**src/rtl/dds_param_bank.sv**
```systemverilog
// ---------------------------------------------------------------------------
// dds_param_bank
//
// Per-channel parameter bank for the DDS core. Accepts decoded commands
// {channel, adder, amplitude} from the UART frame parser over a valid/ready
// handshake, stores each in a per-channel shadow register, and copies the
// shadow into the active register that feeds the phase accumulator and the
// amplitude scaler.
//
// Optional feature (compile-time macro DDS_PARAM_SYNC_APPLY_EN):
//   defined   - a pending shadow value is applied only on that channel's
//               phase_wrap pulse, so frequency/amplitude changes land at a
//               phase wrap (glitch-free).
//   undefined - a pending shadow value is applied on the next edge after it
//               was written; phase_wrap is ignored.
//
// Ports:
//   clk            system clock
//   rst            synchronous active-high reset
//   cmd_valid      command present
//   cmd_ready      bank can accept a command (depends on FSM state only)
//   cmd_channel    target channel, 8'hFF broadcasts to every channel
//   cmd_adder      phase increment
//   cmd_amplitude  amplitude
//   phase_wrap     per-channel accumulator overflow pulse
//   ch_adder       active adders, channel k at [k*PHASE_W +: PHASE_W]
//   ch_amplitude   active amplitudes, channel k at [k*AMP_W +: AMP_W]
//   ch_update      1-cycle pulse: channel k active registers changed
//   pending        channel k shadow awaits apply
//   cmd_error      1-cycle pulse: invalid channel index, command dropped
// ---------------------------------------------------------------------------
module dds_param_bank #(
  parameter int                NUM_CH      = 4,
  parameter int                PHASE_W     = 32,
  parameter int                AMP_W       = 32,
  parameter logic [PHASE_W-1:0] RESET_ADDER = PHASE_W'(1000000),
  parameter logic [AMP_W-1:0]   RESET_AMP   = AMP_W'(1000000)
) (
  input  logic                      clk,
  input  logic                      rst,
  input  logic                      cmd_valid,
  output logic                      cmd_ready,
  input  logic [7:0]                cmd_channel,
  input  logic [PHASE_W-1:0]        cmd_adder,
  input  logic [AMP_W-1:0]          cmd_amplitude,
  input  logic [NUM_CH-1:0]         phase_wrap,
  output logic [NUM_CH*PHASE_W-1:0] ch_adder,
  output logic [NUM_CH*AMP_W-1:0]   ch_amplitude,
  output logic [NUM_CH-1:0]         ch_update,
  output logic [NUM_CH-1:0]         pending,
  output logic                      cmd_error
);

  typedef enum logic {IDLE, CHECK} state_t;

  state_t state, state_next;
  logic   capture_en;

  // Captured command, consumed in CHECK.
  logic [7:0]         cap_channel;
  logic [PHASE_W-1:0] cap_adder;
  logic [AMP_W-1:0]   cap_amp;

  // Per-channel storage.
  logic [PHASE_W-1:0] shadow_adder [NUM_CH];
  logic [AMP_W-1:0]   shadow_amp   [NUM_CH];
  logic [PHASE_W-1:0] active_adder [NUM_CH];
  logic [AMP_W-1:0]   active_amp   [NUM_CH];

  logic [NUM_CH-1:0] wr_hit;     // channel written by CHECK this edge
  logic              bad_ch;     // CHECK holds an out-of-range index
  logic [NUM_CH-1:0] apply_en;   // per-channel apply qualifier
  logic [NUM_CH-1:0] apply_fire; // pending value moves to active this edge

  // ---------------------------------------------------------------- FSM
  // NOTE: sequential state uses non-blocking (<=) so every register samples
  // pre-edge values; blocking assignments here would create ordering races.
  always_ff @(posedge clk) begin
    if (rst) state <= IDLE;
    else     state <= state_next;
  end

  // NOTE: every output of this block gets a default first, otherwise a path
  // that skips an assignment infers a latch.
  always_comb begin
    state_next = state;
    cmd_ready  = 1'b0;
    capture_en = 1'b0;
    case (state)
      IDLE: begin
        cmd_ready = 1'b1;
        if (cmd_valid) begin
          capture_en = 1'b1;
          state_next = CHECK;
        end
      end
      CHECK:   state_next = IDLE;
      default: state_next = IDLE;
    endcase
  end

  // NOTE: the capture registers are deliberately left without reset; they
  // are only observed in CHECK, which always follows a fresh capture, so a
  // reset would cost fan-out for nothing. Architectural state (shadow,
  // active, pending) does reset because its value is visible after reset.
  always_ff @(posedge clk) begin
    if (capture_en) begin
      cap_channel <= cmd_channel;
      cap_adder   <= cmd_adder;
      cap_amp     <= cmd_amplitude;
    end
  end

  // ------------------------------------------------------ write decode
  always_comb begin
    wr_hit = '0;
    bad_ch = 1'b0;
    if (state == CHECK) begin
      for (int k = 0; k < NUM_CH; k++)
        wr_hit[k] = (cap_channel == 8'hFF) || (cap_channel == 8'(k));
      bad_ch = (cap_channel != 8'hFF) && (int'(cap_channel) >= NUM_CH);
    end
  end

  // ------------------------------------------------------ apply qualifier
`ifdef DDS_PARAM_SYNC_APPLY_EN
  assign apply_en = phase_wrap;
`else
  assign apply_en = '1;
  logic unused_phase_wrap;
  assign unused_phase_wrap = ^phase_wrap;
`endif

  assign apply_fire = pending & apply_en;

  // ------------------------------------------------------ per-channel regs
  // Apply reads the pre-edge shadow, so a CHECK write colliding with an
  // apply leaves active = old shadow, shadow = new value and pending set.
  always_ff @(posedge clk) begin
    if (rst) begin
      for (int k = 0; k < NUM_CH; k++) begin
        shadow_adder[k] <= RESET_ADDER;
        shadow_amp[k]   <= RESET_AMP;
        active_adder[k] <= RESET_ADDER;
        active_amp[k]   <= RESET_AMP;
      end
      pending   <= '0;
      ch_update <= '0;
      cmd_error <= 1'b0;
    end else begin
      for (int k = 0; k < NUM_CH; k++) begin
        if (apply_fire[k]) begin
          active_adder[k] <= shadow_adder[k];
          active_amp[k]   <= shadow_amp[k];
        end
        if (wr_hit[k]) begin
          shadow_adder[k] <= cap_adder;
          shadow_amp[k]   <= cap_amp;
          pending[k]      <= 1'b1;
        end else if (apply_fire[k]) begin
          pending[k] <= 1'b0;
        end
      end
      ch_update <= apply_fire;
      cmd_error <= bad_ch;
    end
  end

  // ------------------------------------------------------ output packing
  for (genvar g = 0; g < NUM_CH; g++) begin : g_pack
    assign ch_adder[g*PHASE_W +: PHASE_W] = active_adder[g];
    assign ch_amplitude[g*AMP_W +: AMP_W] = active_amp[g];
  end

endmodule
```
**config.mk**
```make
export PLATFORM = ihp-sg13g2
export DESIGN_NAME = dds_param_bank
export DESIGN_NICKNAME = d
export VERILOG_FILES = /design/src/rtl/dds_param_bank.sv
export SDC_FILE = /design/constraint.sdc
export NUM_CORES = 1
export LEC_CHECK = 0
export BUFFER_PORTS_ARGS = -buffer_cell sg13g2_buf_2
export CAP_MARGIN = 5
export CORE_UTILIZATION = 50
export CTS_CLUSTER_SIZE = 7
export DETAILED_ROUTE_END_ITERATION = 8
export PLACE_DENSITY = 0.73
export SLEW_MARGIN = 10
export SYNTH_ARGS = -nofsm -noshare
export SYNTH_HDL_FRONTEND = slang
export SYNTH_SLANG_ARGS = --single-unit
```
**constraint.sdc**
```tcl
create_clock -name clk -period 3.1 [get_ports clk]
set_input_delay 0.155 -clock clk [delete_from_list [all_inputs] [get_ports clk]]
set_output_delay 0.155 -clock clk [all_outputs]
set_load 0.005 [all_outputs]
```
==> results of run 1 <==
## flip-flops by register name (all words and copies together), names as in the netlist
register and flops:
active_adder 128, active_amp 128, shadow_adder 128, shadow_amp 128
cap_adder 32, cap_amp 32, cap_channel 8, ch_update 4
pending 4, cmd_error 1, state 1
## where the power goes
group	internal, mW	switching (mW)
Combinational	0.165	0.264
Clock	5.28	2.40
Sequential	10.3	0.137
## critical path: cells and delay by family, from the launching register on
kind            cells  cell delay [ns]
compound gates      3             0.89
buf+inv             2             0.42
simple gates        2             0.30
flops               1             0.25
## cell type report
| class | count | area [um^2] |
|---|---|---|
| flip-flops and latches | 594 | 29100 |
| repair buffers | 630 | 5860 |
| clock buffers | 113 | 5130 |
| tie cells | 594 | 4310 |
| clock inverters | 1 | 5.44 |
| multi-input cells | 1373 | 12500 |
| inverters | 246 | 1340 |
| fillers | 4350 | 33700 |
## what timing repair did
action | in CTS | in global routing
resized for setup | 0 | 0
hold endpoints to repair | 70 | 1
endpoints found under the setup margin | 0 | 0
hold buffers | 70 | 1
## through the flow
| step | area [um^2] | instances | power [mW] | utilization |
|---|---|---|---|---|
| 2_1_floorplan | 50700 | 3020 | 10.9 | - |
| 3_3_place_gp | 51900 | 3366 | 10.9 | 0.565 |
| 3_5_place_dp | 51900 | 3366 | 10.9 | 0.565 |
| 4_1_cts | 58200 | 3550 | 18.6 | 0.633 |
| 5_1_grt | 58200 | 3551 | 19.0 | 0.634 |
| 6_report | 58200 | 3551 | 18.6 | 0.634 |
## placed cells by master, fill, tap and decap left out, drive strengths merged
| master | Yosys | layout |
|---|---|---|
| dfrbpq | 594 | 594 |
| mux2 | 56 | 56 |
| or2 | 2 | 2 |
| nor4 | 2 | 2 |
| nand2b | 256 | 256 |
| and4 | 2 | 2 |
| nand3 | 57 | 57 |
| a21oi | 232 | 232 |
| a22oi | 30 | 30 |
| and2 | 1 | 1 |
| dlygate4sd3 | 0 | 71 |
| tiehi | 1 | 594 |
| nand2 | 475 | 475 |
| nand4 | 2 | 2 |
| nor2b | 6 | 6 |
| nor2 | 32 | 32 |
| buf | 213 | 672 |
| nor3 | 2 | 2 |
| inv | 246 | 247 |
| o21ai | 218 | 218 |
## worst max-delay path by stage
stage | start | to | cells past startpoint | slack (ns)
finish | cap_channel[1] | shadow_adder[3][17] | 7 | 1.10
global route | cap_channel[6] | shadow_adder[3][17] | 7 | 0.88
CTS | cap_channel[2] | shadow_adder[3][17] | 7 | 1.10
detailed placement | cap_channel[7] | shadow_adder[3][17] | 7 | 1.14
global placement | cap_channel[7] | shadow_adder[1][2] | 8 | 1.23
floorplan | cap_channel[1] | shadow_adder[3][14] | 10 | 1.89
## routing by layer
| metal | up-vias | GRT usage |
|---|---|---|
| Metal3 | 306 | 0.160 |
| Metal5 | - | 0 |
| Metal2 | 8354 | 0.267 |
| Metal1 | 9795 | - |
| Metal4 | 0 | 0.000950 |
## cell families after synthesis
family	count (synthesis)	synth area share
multiplexers	56	0.0220
AND/OR/NAND/NOR	837	0.151
other	1	0.000157
buffers and inverters	459	0.103
AO/OA/AOI/OAI	480	0.0955
flip-flops	594	0.628
==> impl_summary.log, run 1 <==
INFO  metric global_route.usage.total = 0.104
INFO  metric remaining_drc_errors = 0
INFO  metric yosys_most_used_dff = sg13g2_dfrbpq_1
INFO  metric yosys.cell_count.top_type = sg13g2_dfrbpq_1
INFO  metric synth.avg_cell_area = 19.1 um^2
INFO  metric die_width = 340 um
INFO  metric area_of_the_placeable_core = just over 0.09 mm^2
INFO  metric cts.sink_count = 594
INFO  metric postRouteAntennaNets = 0
INFO  metric path_class = reg2reg
INFO  metric final_critical_path_setup_slack = 1.10 ns
INFO  metric drt_iter0_markers = between 900 and 1000
INFO  metric detailedPlace.worstSlack = roughly 1.1 ns
INFO  metric power_per_cell_area = 319 mW/mm^2
INFO  metric element_type_at_the_critical_path_start = flip-flop
INFO  metric synth-seq-cells = between 500 and 600
INFO  metric hold_path_class = in2reg
INFO  metric nets = 3620
INFO  metric fin_max_slew_vios = 0
INFO  metric number_of_well_taps = 0
INFO  metric crit_chain = and4_2 -> a22oi_1 -> o21ai_1 -> buf_8 -> buf_1 -> nor2_1 -> a21oi_1
INFO  metric cts-root-buf = sg13g2_buf_16
INFO  metric synth_cell_type_count = 30
INFO  metric fin_skew = approximately 0.012 ns
INFO  metric synthTopCellsByCount = 594 x sg13g2_dfrbpq_1, 394 x sg13g2_nand2_1, 256 x sg13g2_nand2b_1
INFO  metric tritoncts = done
INFO  metric failed_checks = fanout limit
INFO  metric dp_hpwl = 71.7 mm
INFO  metric drt-pass1-iter-count = 4
INFO  metric finalHoldViolations = 0
INFO  metric totalWireLength = 93.2 mm
INFO  metric length_of_routed_metal3_wiring = between 30 and 40 mm
INFO  metric drive_gt1_frac = 0.156
INFO  metric wire_per_inst = around 26 um
INFO  metric cts.path.max_buffers = 3
INFO  metric synthCells = 2427
INFO  metric setup_viol_count_final = 0
INFO  metric timing.setup.tns = 0 ns
INFO  metric cts_buffers = between 100 and 150
INFO  metric die_h = around 340 um
INFO  metric relative_area_change_from_synthesis_to_final_layout = 25.5%
INFO  metric worst-endpoint-required = 3.30 ns
INFO  metric cap_viol_max_count = 0
INFO  metric drt-metal2-wl = between 50 and 60 mm
INFO  metric timing.critical_path.slowest_stage_cell = sg13g2_o21ai_1
INFO  metric run_status = finished, violations left
INFO  metric grt_max_degree = 17
INFO  metric grt_antenna_before_repair = 0
INFO  metric hold_path.startpoint = cmd_adder[0]
INFO  metric drv_fanout = 1
INFO  metric synth_seq_area_share = 0.628
INFO  metric end_kind = flip-flop
INFO  metric detail_route.vias_per_cell = slightly above 5
INFO  metric timing.reg2reg.worst_path_depth = 7
INFO  metric pin_count = 345
INFO  metric reg2reg_setup_slack = approximately 1.1 ns
INFO  metric n_antenna_cell = 0
INFO  metric overflow = 0
INFO  metric floorplan.initialDensity = 0.505
INFO  metric post_synth_main_area_contributors = sg13g2_dfrbpq_1 63%, sg13g2_nand2_1 6.2%, sg13g2_nand2b_1 5.0%
INFO  metric ctsHtreeMaxLevel = 4
INFO  metric crit_path_max_incr_delay = about 0.66 ns
INFO  metric min_to = cap_adder[0]
INFO  metric worstReg2RegEnd = shadow_adder[3][17]
INFO  metric clock_latency_on_the_worst_skew_pair = between 0.3 and 0.4 ns
INFO  metric yosysTopAreaCellShare = 0.628
INFO  metric vias = around 18000
INFO  metric crit_fanout = 8
INFO  metric portBuffers = 340
INFO  metric clkSlewWorstSetupHoldPaths = 0.02 ns
INFO  metric finalWorstPathRequiredPeriod = 2.00 ns
INFO  metric top_signal_layer_used = Metal4
INFO  metric ir_worst_vdd = between 4 and 5 mV
INFO  metric cp_data_arrival_time = roughly 2.2 ns
INFO  metric grt_pass1_wl = around 140 mm
INFO  metric power.leakage = roughly 2500 nW
INFO  metric final_worst_path_cycle_share = 0.646
INFO  metric max-slew-margin-rel = 0.687
INFO  metric rows = 80
INFO  metric worstReg2RegStart = cap_channel[1]
INFO  metric yosys_warnings = 1
INFO  metric fp.dieArea = 0.115 mm^2
INFO  metric worst_slew_pin_slew = slightly below 0.8 ns
INFO  metric rsz_0062_raised_after_global_routing = false
INFO  metric post-cts-setup-buffers = 0
INFO  metric globalplace.congestion = approximately 0.55
INFO  metric clock.fmax = around 0.5 GHz
INFO  metric netlist_area = around 0.046 mm^2
INFO  metric detailroute.wirelength.metal4 = roughly 2.1 mm
INFO  metric finalHoldWorstSlack = approximately 0.045 ns
INFO  metric worst_hold_depth = 2
INFO  metric cell_taking_the_most_area_after_synthesis = sg13g2_dfrbpq_1
INFO  metric vias_in_the_first_global_route = 19300
Power figures use the tool's default switching activity.
==> run 2: changes to the inputs <==
==> constraint.sdc (replaced) <==
create_clock -name clk -period 2 [get_ports clk]
set_input_delay 0.1 -clock clk [delete_from_list [all_inputs] [get_ports clk]]
set_output_delay 0.1 -clock clk [all_outputs]
set_load 0.005 [all_outputs]
==> impl_summary.log, run 2 (synthesized netlist as in run 1, its figures left out) <==
INFO  metric number_of_well_taps = 0 (unchanged)
INFO  metric grt_antenna_before_repair = 0 (unchanged)
INFO  metric vias = 18800 (+1.7%)
INFO  metric failed_checks = fanout limit
INFO  metric layout.cells.non_filler = 3580 (+0.82%)
INFO  metric final_worst_path_cycle_share = 0.866 (+0.220)
INFO  metric drt_iter0_markers = 932 (+0.98%)
INFO  metric totalWireLength = 95.3 mm (+2.3%)
INFO  metric portBuffers = 340 (unchanged)
INFO  metric wire_per_inst = 26.6 um (+1.5%)
INFO  metric final.fill_count = 4364 (+0.32%)
INFO  metric worst-endpoint-required = 2.21 ns (-1.09 ns)
INFO  metric detail_route.vias_per_cell = 5.24 (+0.88%)
INFO  metric hold_path_class = in2reg
INFO  metric grt_pass1_wl = 144 mm (+2.1%)
INFO  metric worst_slew_pin_slew = 0.570 ns (-0.215 ns)
INFO  metric element_type_at_the_critical_path_start = flip-flop
INFO  metric nets = 3649 (+0.80%)
INFO  metric dp_hpwl = 72.5 mm (+1.1%)
INFO  metric cts_buffers = 102 (unchanged)
INFO  metric power_per_cell_area = 492 mW/mm^2 (+54%)
INFO  metric relative_area_change_from_synthesis_to_final_layout = 26.2%
INFO  metric cts-root-buf = sg13g2_buf_16
INFO  metric grt_max_degree = 17 (unchanged)
INFO  metric ctsHtreeMaxLevel = 4 (unchanged)
INFO  metric final_critical_path_setup_slack = 0.268 ns (-0.829 ns)
INFO  metric cap_viol_max_count = 0 (unchanged)
INFO  metric end_kind = flip-flop
INFO  metric layout_common_cells = 594 x sg13g2_dfrbpq_1, 594 x sg13g2_tiehi, 394 x sg13g2_nand2_1
INFO  metric globalplace.congestion = 0.541 (-1.1%)
INFO  metric vias_in_the_first_global_route = 19500 (+1.2%)
INFO  metric drv_fanout = 1 (unchanged)
INFO  metric postRouteAntennaNets = 0 (unchanged)
INFO  metric finalHoldViolations = 0 (unchanged)
INFO  metric drive_gt1_frac = 0.160 (+0.00376)
INFO  metric tritoncts = done
INFO  metric cts.sink_count = 594 (unchanged)
INFO  metric crit_path_max_incr_delay = 0.49 ns (-0.17 ns)
INFO  metric die_width = 340 um (unchanged)
INFO  metric clkSlewWorstSetupHoldPaths = 0.02 ns (about the same)
INFO  metric worstReg2RegStart = cap_channel[2]
INFO  metric setup_viol_count_final = 0 (unchanged)
INFO  metric remaining_drc_errors = 0 (unchanged)
INFO  metric post-place-cells = 3393 (+0.80%)
INFO  metric clock.fmax = 0.577 GHz (+16%)
INFO  metric finalWorstPathRequiredPeriod = 1.73 ns (-0.271 ns)
INFO  metric overflow = 0 (unchanged)
INFO  metric ir_worst_vdd = 8.91 mV (+110%)
INFO  metric area_of_the_placeable_core = 0.0919 mm^2 (unchanged)
INFO  metric fin_skew = 0.0265 ns (+0.0144 ns)
INFO  metric detailedPlace.worstSlack = 0.240 ns (-0.896 ns)
INFO  metric timing.setup.tns = 0 ns (unchanged)
INFO  metric crit_fanout = 8 (unchanged)
INFO  metric clock_latency_on_the_worst_skew_pair = 0.36 ns (+0.02 ns)
INFO  metric path_class = reg2reg
INFO  metric drt-pass1-iter-count = 5 (+1)
INFO  metric rows = 80 (unchanged)
INFO  metric area_taken_by_multi_input_logic_gates = 0.0125 mm^2 (unchanged)
INFO  metric n_antenna_cell = 0 (unchanged)
INFO  metric die_h = 340 um (unchanged)
INFO  metric cp_data_arrival_time = 1.94 ns (-0.26 ns)
INFO  metric power.leakage = 2480 nW (-0.95%)
INFO  metric layout.core_utilization = 0.637 (+0.00359)
INFO  metric timing.critical_path.slowest_stage_cell = sg13g2_o21ai_1
INFO  metric path_common_cell = sg13g2_o21ai_1
INFO  metric cts.path.max_buffers = 3 (unchanged)
INFO  metric fp.dieArea = 0.115 mm^2 (unchanged)
INFO  metric fin_max_slew_vios = 0 (unchanged)
INFO  metric pin_count = 345 (unchanged)
INFO  metric run_status = finished, violations left
INFO  metric rsz_0062_raised_after_global_routing = false
INFO  metric worstPathBufferInverterCount = 2 (unchanged)
INFO  metric finalHoldWorstSlack = 0.114 ns (+0.0696 ns)
INFO  metric startpoint = cap_channel[2]
INFO  metric max-slew-margin-rel = 0.773 (+0.0857)
INFO  metric hold_path.startpoint = cmd_valid
INFO  metric floorplan.initialDensity = 0.505 (unchanged)
INFO  metric crit_path_max_delay_family = compound AO/OA/AOI/OAI gates
INFO  metric crit_chain = and4_1 -> a22oi_1 -> o21ai_1 -> buf_4 -> buf_2 -> o21ai_1
INFO  metric global_route.usage.total = 0.107 (+0.00275)
INFO  metric regArea = 0.0291 mm^2 (unchanged)
-- run 2: cell types whose count changed in the layout (fill, tap and decap cells not counted), sizes merged --
cell,previous run,this run
buf,672,699
dlygate4sd3,71,73
-- run 2: final timing paths --
path / cells past startpoint / slack (ns) / to
setup / recovery: 6 / 0.27 / shadow_amp[0][5]
hold / removal: 4 / 0.11 / cap_channel[1]
setup reg to reg: 6 / 0.27 / shadow_amp[0][5]
hold reg to reg: 2 / 0.27 / active_adder[0][5]
-- run 2: through the flow --
| stage | cell area [um^2] | power [mW] |
|---|---|---|
| 6_report | 58500 | 28.8 |
| 3_5_place_dp | 52200 | 16.9 |
| 5_1_grt | 58500 | 29.4 |
| 4_1_cts | 58500 | 28.8 |
| 3_3_place_gp | 52200 | 16.9 |
| 2_1_floorplan | 50700 | 16.9 |
-- run 2: repair_timing --
item,in CTS,in global routing
endpoints found under the hold margin,75,0
setup buffers,0,0
hold buffers,73,0
resized for setup,0,0
-- run 2: area by class of cell --
class	count	area share
clock buffers	113	0.0876
clock inverters	1	0.0000930
tie cells	594	0.0736
repair buffers	659	0.106
inverters	246	0.0229
flip-flops and latches	594	0.497
multi-input cells	1373	0.213
-- run 2: where the power goes --
group / switching (mW) / internal, mW
combinational: 0.412 / 0.266
clock: 3.73 / 8.18
sequential: 0.208 / 16.0
-- run 2: worst min-delay path, cell delays in order --
cell            delay [ns]
sg13g2_buf_2          0.07
sg13g2_nor2b_1        0.13
sg13g2_nand2_1        0.08
sg13g2_o21ai_1        0.04
-- run 2: layer usage --
layer   vias to the layer above  global-route usage  wire (um)
Metal2                     8546               0.272      52400
Metal1                     9861                   -          -
Metal5                        -                   0          0
Metal3                      363               0.164      40500
Metal4                        0             0.00183       2410
